===== config.mk =====
export PLATFORM = ihp-sg13g2
export DESIGN_NAME = game_state_ctrl
export DESIGN_NICKNAME = d
export VERILOG_FILES = /design/src/rtl/game_state_ctrl.sv
export SDC_FILE = /design/constraint.sdc
export NUM_CORES = 1
export LEC_CHECK = 0
export BUFFER_PORTS_ARGS = -buffer_cell sg13g2_buf_2
export CAP_MARGIN = 0
export CORE_AREA = 25 25 137 140
export DETAILED_ROUTE_END_ITERATION = 10
export DIE_AREA = 0 0 162 165
export PLACE_DENSITY_LB_ADDON = 0.1
export SLEW_MARGIN = 20
export SYNTH_ARGS = -nofsm -noshare
export SYNTH_HDL_FRONTEND = slang
export SYNTH_SLANG_ARGS = --single-unit

===== constraint.sdc =====
create_clock -name CLOCK_50 -period 2.5 [get_ports CLOCK_50]
set_input_delay 0.25 -clock CLOCK_50 [delete_from_list [all_inputs] [get_ports CLOCK_50]]
set_output_delay 0.25 -clock CLOCK_50 [all_outputs]
set_load 0.01 [all_outputs]

===== src/rtl/game_state_ctrl.sv =====
// Game-flow sequencer for the Pac-Man VGA design: INIT/PLAY/DEATH/CLEAR/OVER with lives, level and per-ghost collision.
// Optional macro EXTRA_LIFE_EN: award one (saturating) life on every level clear.
module game_state_ctrl #(
    parameter int N_GHOSTS     = 2,
    parameter int X_W          = 6,
    parameter int Y_W          = 5,
    parameter int PILL_W       = 9,
    parameter int LIVES_W      = 3,
    parameter int START_LIVES  = 3,
    parameter int LEVEL_W      = 4,
    parameter int RESUME_DELAY = 250000000
) (
    input  logic                      CLOCK_50,
    input  logic                      reset,
    input  logic                      start,
    input  logic [X_W-1:0]            pac_x,
    input  logic [Y_W-1:0]            pac_y,
    input  logic [N_GHOSTS*X_W-1:0]   ghost_x,
    input  logic [N_GHOSTS*Y_W-1:0]   ghost_y,
    input  logic [PILL_W-1:0]         pill_count,
    output logic [2:0]                state,
    output logic                      sprite_reset,
    output logic                      map_wr_reset,
    output logic                      ghost_enable,
    output logic                      counter_reset,
    output logic [N_GHOSTS-1:0]       collide_vec,
    output logic [LIVES_W-1:0]        lives,
    output logic [LEVEL_W-1:0]        level,
    output logic                      life_lost,
    output logic                      level_clear
);

    typedef enum logic [2:0] {
        S_INIT  = 3'd0,
        S_PLAY  = 3'd1,
        S_DEATH = 3'd2,
        S_CLEAR = 3'd3,
        S_OVER  = 3'd4
    } state_t;

    localparam int TIMER_W = $clog2(RESUME_DELAY);
    localparam logic [TIMER_W-1:0] TIMER_LOAD  = TIMER_W'(RESUME_DELAY - 1);
    localparam logic [LIVES_W-1:0] LIVES_INIT  = LIVES_W'(START_LIVES);
    localparam logic [LIVES_W-1:0] LIVES_MAX   = {LIVES_W{1'b1}};
    localparam logic [LEVEL_W-1:0] LEVEL_MAX   = {LEVEL_W{1'b1}};

    state_t              state_q, state_d;
    logic [TIMER_W-1:0]  timer_q, timer_d;
    logic [LIVES_W-1:0]  lives_d;
    logic [LEVEL_W-1:0]  level_d;
    logic                armed_q, armed_d;
    logic                life_lost_d, level_clear_d;
    logic                hit;

    assign hit = |collide_vec;

    // Per-ghost compare is registered; the armed flag hides the stale value
    // left over from the cycles before PLAY was (re)entered.
    always_ff @(posedge CLOCK_50) begin
        if (reset) begin
            collide_vec <= '0;
        end else begin
            for (int i = 0; i < N_GHOSTS; i++) begin
                collide_vec[i] <= (ghost_x[i*X_W +: X_W] == pac_x) &&
                                  (ghost_y[i*Y_W +: Y_W] == pac_y);
            end
        end
    end

    always_ff @(posedge CLOCK_50) begin
        if (reset) begin
            state_q     <= S_INIT;
            timer_q     <= '0;
            lives       <= LIVES_INIT;
            level       <= '0;
            armed_q     <= 1'b0;
            life_lost   <= 1'b0;
            level_clear <= 1'b0;
        end else begin
            state_q     <= state_d;
            timer_q     <= timer_d;
            lives       <= lives_d;
            level       <= level_d;
            armed_q     <= armed_d;
            life_lost   <= life_lost_d;
            level_clear <= level_clear_d;
        end
    end

    always_comb begin
        state_d       = state_q;
        timer_d       = timer_q;
        lives_d       = lives;
        level_d       = level;
        life_lost_d   = 1'b0;
        level_clear_d = 1'b0;
        case (state_q)
            S_INIT: begin
                lives_d = LIVES_INIT;
                level_d = '0;
                if (start) state_d = S_PLAY;
            end
            S_PLAY: begin
                if (armed_q) begin
                    if (hit) begin
                        life_lost_d = 1'b1;
                        if (lives > LIVES_W'(1)) begin
                            lives_d = lives - LIVES_W'(1);
                            timer_d = TIMER_LOAD;
                            state_d = S_DEATH;
                        end else begin
                            lives_d = '0;
                            state_d = S_OVER;
                        end
                    end else if (pill_count == '0) begin
                        level_d       = (level == LEVEL_MAX) ? level : level + LEVEL_W'(1);
                        level_clear_d = 1'b1;
                        timer_d       = TIMER_LOAD;
                        state_d       = S_CLEAR;
`ifdef EXTRA_LIFE_EN
                        lives_d       = (lives == LIVES_MAX) ? lives : lives + LIVES_W'(1);
`endif
                    end
                end
            end
            S_DEATH, S_CLEAR: begin
                if (timer_q == '0) state_d = S_PLAY;
                else               timer_d = timer_q - TIMER_W'(1);
            end
            S_OVER: begin
                state_d = S_OVER;
            end
            default: state_d = S_INIT;
        endcase
        // Armed only from the second consecutive PLAY cycle onward.
        armed_d = (state_q == S_PLAY) && (state_d == S_PLAY);
    end

`ifndef EXTRA_LIFE_EN
    logic unused_max;
    assign unused_max = &LIVES_MAX;
`endif

    assign state         = state_q;
    assign sprite_reset  = (state_q == S_INIT) || (state_q == S_DEATH) || (state_q == S_CLEAR);
    assign map_wr_reset  = (state_q == S_INIT) || (state_q == S_CLEAR) || (state_q == S_OVER);
    assign ghost_enable  = (state_q == S_PLAY);
    assign counter_reset = (state_q == S_INIT);

endmodule


### Word level (Yosys, flattened, before mapping)

Index checks and enable logic that the tools add are counted.

* output and inout port bits: 18
* logic and storage cells: 75
* bits of input ports: 45
* register bits: 43

* bitwise operators: 2
* eq/ne operators: 18
* add/sub/neg operators: 3
* muxes and demuxes: 24
* reductions and logical operators: 19
* magnitude comparators: 1

Operators with widths (count)
* $mux W28: 5
* $pmux W28 S2: 1
* $logic_not A28 Y1: 1
* $sub A28 B1 Y28 const B: 1
* $mux W3: 9
* $mux W4: 4
* $eq A6 B6 Y1: 2
* $pmux W3 S4: 1
* $eq A5 B5 Y1: 2
* $reduce_and A5 Y1: 2
* $logic_not A9 Y1: 1
* $pmux W4 S2: 1
* $eq A3 B1 Y1 const B: 2
* $eq A3 B2 Y1 const B: 2
* $ne A2 B1 Y1 const B: 3
* $ne A2 B2 Y1 const B: 3
* $pmux W3 S2: 1
* $reduce_or A5 Y1: 1
* $add A4 B1 Y4 const B: 1
* $eq A4 B4 Y1 const B: 1
* $logic_or A1 B1 Y1: 4
* $reduce_bool A2 Y1: 2
* $reduce_or A2 Y1: 2
* $eq A3 B3 Y1 const B: 1
* other kinds (10): 14

### Longest topological paths before layout

Gate-level depths: netlist of the first run.

* depth after elaboration: 7
* depth in mapped cells: 8
* mapped depth without buffers: 6

### Worst setup path after synthesis of the first run

No wires, ideal clock.

* kind: input to register
* start: input port pill_count[6]
* end: register timer_q[5]
* setup time: 0.126 ns
* path slack: 1.237 ns
* data arrival time: 1.137 ns
* data required time: 2.374 ns
* buffers on the path: 2
* stages: 8
* cells stage by stage: nor4_2 > nand3_1 > a21o_1 > buf_4 > o21ai_1 > buf_8 > a21oi_2 > nor3_2

* longest elaborated chain between the ends: 3

RTL lines
* start, declared: line 20 `input logic [PILL_W-1:0] pill_count,`
* $logic_not A9 Y1: line 115 `end else if (pill_count == '0) begin`
* $ne A3 B1 Y1 (no line)
* $reduce_and A5 Y1 (no line)
* end signal, assigned: line 81 `timer_q <= timer_d;`
* end, declared: line 48 `logic [TIMER_W-1:0] timer_q, timer_d;`

Every way passes these cells.
A chain may end at the register's enable or synchronous reset.

### Worst setup path in the final report of the first run

* start: register timer_q[0]
* end: register timer_q[6]

* longest elaborated chain between the ends: 3
* elaborated cells on any way between the ends: 6
* classes of those cells: 1 x add/sub; 1 x eq/ne; 2 x mux; 2 x reduce/logical

RTL lines (line)
* $sub A28 B1 Y28 / $logic_not A28 Y1 (equally long branches): 128, 127
* $mux W28 / $ne A2 B2 Y1 (equally long branches)
* $pmux W28 S2 / $reduce_and A5 Y1 (equally long branches)

Parallel ways exist; a longest one is shown, timed or not. The select of a mux whose other input is x is not followed.

==> results of run 1 <==
==> power groups by stage <==
stage               Clock [mW]  Sequential (mW)  Combinational, mW
global route             0.341            0.925             0.0918
detailed placement           0            0.939             0.0818
finish                   0.299            0.927             0.0818
global placement             0            0.939             0.0807
CTS                      0.311            0.927             0.0819
floorplan                    0            0.939             0.0414
==> metal layers <==
metal	track usage (%)	up-vias	share of wire (%)
Metal5	0	-	0
Metal2	14.8	1079	56
Metal3	8.34	29	42
Metal1	-	1342	-
Metal4	0	0	1.4
==> flip-flops by register name, indices dropped and copies added, names as in the netlist <==
signal       cells
timer_q         28
level            4
lives            3
state            3
collide_vec      2
armed_q          1
level_clear      1
life_lost        1
==> worst paths after layout <==
check / end / depth (start not counted)
worst max register to register: timer_q[6]$_SDFFE_PP0P_ / 7
worst min register to register: lives[2]$_SDFFE_PP0P_ / 2
worst min-delay path: timer_q[18]$_SDFFE_PP0P_ / 2
worst max-delay path: timer_q[6]$_SDFFE_PP0P_ / 7
==> cells in the mapped netlist <==
library cell	instances	area share (%)
a21oi_2	5	1.5
a22oi_1	6	1.3
buf_8	2	0.96
buf_4	1	0.30
nor2_2	1	0.22
and4_1	4	1.2
a21o_1	4	1.0
or3_1	2	0.52
nand2b_1	7	1.3
nor4_2	6	2.7
nor3_1	24	4.4
a21oi_1	25	4.6
nor4_1	7	1.6
xnor2_1	16	4.7
a221oi_1	4	1.2
and3_1	5	1.3
nand2_1	18	2.7
or2_1	10	1.8
xor2_1	6	1.8
o21ai_1	21	3.9
nor2_1	27	4.0
nand2_2	2	0.44
mux2_1	1	0.37
dfrbpq_1	43	43
nor3_2	8	2.7
inv_1	19	2.1
and2_1	9	1.7
or4_1	6	1.8
buf_1	11	1.6
nand4_1	7	1.6
nor2b_1	3	0.55
nand3_1	7	1.3
tiehi	1	0.15
==> kinds of logic (layout without fill, tap and decap cells) <==
family | count (synthesis) | count (layout) | synth area share [%]
simple gates | 153 | 153 | 31.6
xor+xnor | 22 | 22 | 6.50
compound gates | 65 | 65 | 13.5
other cells | 1 | 43 | 0.148
flops | 43 | 43 | 42.9
mux | 1 | 1 | 0.369
buf+inv | 33 | 107 | 4.99
==> critical path, stage by stage (launching register included) <==
cell and delay, ns:
dfrbpq_1 0.25, nor3_2 0.11, and2_1 0.11, and3_1 0.15, o21ai_1 0.44, buf_1 0.30, o21ai_1 0.08, a221oi_1 0.16
==> cells in the final DEF, fill, tap and decap left out, drive strengths merged <==
master and n:
a21o 4, a21oi 30, a221oi 4, a22oi 6, and2 9, and3 5
and4 4, buf 83, dfrbpq 43, inv 24, mux2 1, nand2 20
nand2b 7, nand3 7, nand4 7, nor2 28, nor2b 3, nor3 32
nor4 13, o21ai 21, or2 10, or3 2, or4 6, tiehi 43
xnor2 16, xor2 6
==> per-stage QoR <==
step	total power [mW]	instance area (µm²)	setup slack (ns)	utilization (%)	hold WS, ns
floorplan	0.980	5220	1.24	-	0.284
global placement	1.02	5720	0.765	45.3	0.287
detailed placement	1.02	5720	0.668	45.3	0.303
CTS	1.32	5880	0.717	46.6	0.187
global route	1.36	5880	0.563	46.6	0.176
finish	1.31	5880	0.743	46.6	0.192
==> cell type report <==
cell class	count	area, µm²
fill	797	6750
tie	43	312
multi-input combinational	241	2550
timing repair buffer	74	650
inverter	19	103
sequential	43	2110
clock buffer	9	131
clock inverter	5	27.2
==> flow_summary.ini, run 1 <==
[yosys]
synth_cell_type_count = 33
seq_area_frac_synth_pct = 42.9
ys_warn_count = 1
syn_area_per_cell_um2 = 15.4
synthCells = 318
synth_seq_cells = 43
syn-cell-area_um2 = 4910

[power]
switchingPower_mw = 0.204
peakVddDrop_mv = 2.46
p_comb_share_pct = 6.3
powerDensity_nw_per_um2 = 222
p_sw_share_pct = 15.6
p_leak_nw = 439
power_frac_seq_pct = 70.9
internal-power_mw = 1.10
pwr-share-clk_pct = 22.8

[detailed_routing]
num_vias = 2450
drt_iter0_markers = 182
drcViolationCount = 0
wl_um = 10300
vias_per_cell = 5.65
dr_wl_metal3_um = 4370
wl_per_cell_um = 23.7
first_pass_iters = 4
route.antenna.remaining_nets = 0
wl_metal2_um = 5760
route.metal4.wl_um = 147

[floorplanning]
tap_cells = 0
core-area_um2 = 12600
die_w_um = 162
die-area_um2 = 26700
ios = 63
die-height_um = 165
row_count = 30
initial_utilization_pct = 38.9

[cells_and_area]
synthToLayoutAreaGrowth_pct = 19.8
drive_above_1_share_pct = 21.4
diodes = 0
nNetsFinal = 476
fin_cells = 434

[global_routing]
antenna_found_initial = 0
grt_first_pass_wirelength_um = 16700
grt_max_degree = 9
grtUsageTotal_pct = 5.58
grt_pass1_vias = 2603
grt-ovfl-total = 0

[place]
portBuffers = 62
hpwl_um = 8300
gp_congestion = 0.548
dp.cells = 420

[timing]
fmax_mhz = 569
setup_viol = 0
min_period_over_period_pct = 70.3
drv_fanout = 0
period_minus_slack_ns = 1.76
worstMarginPinSlew_ns = 0.517
finalHoldViolCount = 0
skew_ns = 0.00570
report.final.slew_viol_count = 0
setup_tns_ns = 0
rsz0062_at_grt = false
relSlewSlack_pct = 79.4

[clock_tree]
cts_max_path_buffers = 2
cts_tree = done
path_clk_slew_ns = 0.05
hold_buffers = 0
htreeDepth = 3
cts-resized-gates = 0
clock-sinks = 43
cts_setup_buffers = 0
cts-buffers-inserted = 9
insertion_delay_ns = 0.23
cts_root_buffer = buf_4

[setup_path]
required_ns = 2.59
r2r-start = timer_q[0]$_SDFFE_PP0P_
critPathLaunch = timer_q[0]$_SDFFE_PP0P_
reg2reg_slack_ns = 0.74
start_kind = register
critPathArrivalTime_ns = 1.85
critPathKind = reg -> reg
crit_path_end_kind = register
cp_max_fo = 8

[min_path]
hold_class = in -> reg
min_from = reset

[job]
maxCapViolCount = 0

[run_status]
outcome = completed
Note: power is estimated with default switching activity, not from simulation.
==> run 2: changes to the inputs <==
- clock period: 2.5 -> 1.6 ns (I/O delays scaled with it)
==> run 2 against run 1 <==
Routed wire length grew 1.9%. Count of clock-buffer cells in the layout unchanged. Register-to-register slack worse by 0.59 ns. Via count shrank 1.4%. Global-route usage about the same. Clock skew grew 0.0020 ns. Critical path type unchanged. Largest cell class unchanged. Largest power group unchanged. Highest routed layer unchanged.
==> flow_summary.ini, run 2 (synthesis results as in run 1) <==
[run_status]
outcome = completed

[floorplanning]
tap_cells = 0
die-height_um = 165
initial_utilization_pct = 38.9
ios = 63
core-area_um2 = 12600
die_w_um = 162
die-area_um2 = 26700
row_count = 30

[global_routing]
grt_max_degree = 9
grt_first_pass_wirelength_um = 16600
grtUsageTotal_pct = 5.57
antenna_found_initial = 0
grt_pass1_vias = 2569
grt-ovfl-total = 0

[clock_tree]
insertion_delay_ns = 0.24
path_clk_slew_ns = 0.04
cts_max_path_buffers = 2
clock-sinks = 43
hold_buffers = 0
cts-buffers-inserted = 9
htreeDepth = 3
cts_setup_buffers = 0
cts_root_buffer = buf_4
cts-resized-gates = 0
cts_tree = done

[detailed_routing]
wl_um = 10500
num_vias = 2416
route.antenna.remaining_nets = 0
vias_per_cell = 5.49
first_pass_iters = 4
wl_per_cell_um = 23.8
drt_iter0_markers = 143
drcViolationCount = 0

[min_path]
hold_class = in -> reg
min_from = reset
min_to = level[1]$_SDFFE_PP0P_
hold_depth = 2

[cells_and_area]
fin_cells = 440
largest_reg_flops = 28
nNetsFinal = 482
layout_commonest_cell = buf_2
diodes = 0
drive_above_1_share_pct = 21.8
largest_register = timer_q
synthToLayoutAreaGrowth_pct = 20.7
reg.largest.list = timer_q x28, level x4
layout_common_cells = buf_2 (64), dfrbpq_1 (43), tiehi (43), nor2_1 (27), a21oi_1 (25)

[power]
p_comb_share_pct = 6.3
internal-power_mw = 1.72
p_sw_share_pct = 15.8
p_leak_nw = 431
power_frac_seq_pct = 70.8
powerDensity_nw_per_um2 = 345
switchingPower_mw = 0.323
peakVddDrop_mv = 6.77
pwr-share-clk_pct = 22.9

[setup_path]
cp_max_fo = 8
required_ns = 1.70
start_kind = register
reg2regPathDepth = 7
crit_path_end_kind = register
r2r_end = timer_q[23]$_SDFFE_PP0P_
critPathKind = reg -> reg
reg2reg_slack_ns = 0.15
critPathArrivalTime_ns = 1.55
r2r-start = timer_q[9]$_SDFFE_PP0P_

[timing]
rsz0062_at_grt = false
period_minus_slack_ns = 1.45
setup_viol = 0
setup_tns_ns = 0
finalWorstSetupSlack_ns = 0.155
report.final.slew_viol_count = 0
skew_ns = 0.00768
fmax_mhz = 692
drv_fanout = 0
relSlewSlack_pct = 87.1
min_period_over_period_pct = 90.3
worstMarginPinSlew_ns = 0.323
finalHoldViolCount = 0

[job]
maxCapViolCount = 0

[place]
hpwl_um = 8590
dp.cells = 426
gp_congestion = 0.554
pre_cts_slack_ns = 0.114
portBuffers = 62
run 2: changes by cell type in the layout (fill, tap and decap cells not counted):
cell and change:
and3_1 -1, and3_2 +1, buf_1 +4, buf_2 +2
run 2: critical path, cell delays in order, from the launching register on:
cell      delay [ns]
dfrbpq_1        0.22
nor3_2          0.18
and4_1          0.24
and3_2          0.22
o21ai_1         0.10
buf_1           0.19
o21ai_1         0.08
a221oi_1        0.09
run 2: layout make-up:
type                            instances  area (µm²)
Clock inverter                          5        27.2
Sequential cell                        43        2110
Clock buffer                            9         131
Multi-Input combinational cell        241        2550
Fill cell                             820        6700
Tie cell                               43         312
Timing Repair Buffer                   80         697
Inverter                               19         103
run 2: worst max path at each step:
| stage | slack (ns) | to | startpoint |
|---|---|---|---|
| floorplan | 0.34 | armed_q$_SDFF_PP0_ | timer_q[24]$_SDFFE_PP0P_ |
| global route | 0.004 | timer_q[23]$_SDFFE_PP0P_ | timer_q[24]$_SDFFE_PP0P_ |
| detailed placement | 0.11 | timer_q[23]$_SDFFE_PP0P_ | timer_q[9]$_SDFFE_PP0P_ |
| finish | 0.15 | timer_q[23]$_SDFFE_PP0P_ | timer_q[9]$_SDFFE_PP0P_ |
| global placement | 0.16 | timer_q[18]$_SDFFE_PP0P_ | timer_q[9]$_SDFFE_PP0P_ |
| CTS | 0.1 | timer_q[23]$_SDFFE_PP0P_ | timer_q[9]$_SDFFE_PP0P_ |
run 2: power groups by stage:
stage,sequential (mW),clock [mW],combinational (mW)
5_1_grt,1.45,0.534,0.144
3_5_place_dp,1.47,0,0.129
4_1_cts,1.45,0.491,0.129
2_1_floorplan,1.47,0,0.0646
3_3_place_gp,1.47,0,0.127
6_report,1.45,0.470,0.129
run 2: stage by stage:
stage	util, %	hold WS (ns)	area [µm²]	power, mW
after floorplan	-	0.284	5220	1.53
after global placement	45.7	0.288	5770	1.60
after detailed placement	45.7	0.290	5770	1.60
after CTS	47.0	0.0905	5930	2.07
after global routing	47.0	0.0795	5930	2.12
final	47.0	0.0924	5930	2.05
run 2: metal layers:
metal | wire, µm | up-vias | global-route usage [%]
Metal3 | 4270 | 22 | 8.31
Metal2 | 6060 | 1041 | 14.8
Metal1 | - | 1353 | -
Metal4 | 145 | 0 | 0
Metal5 | 0 | - | 0
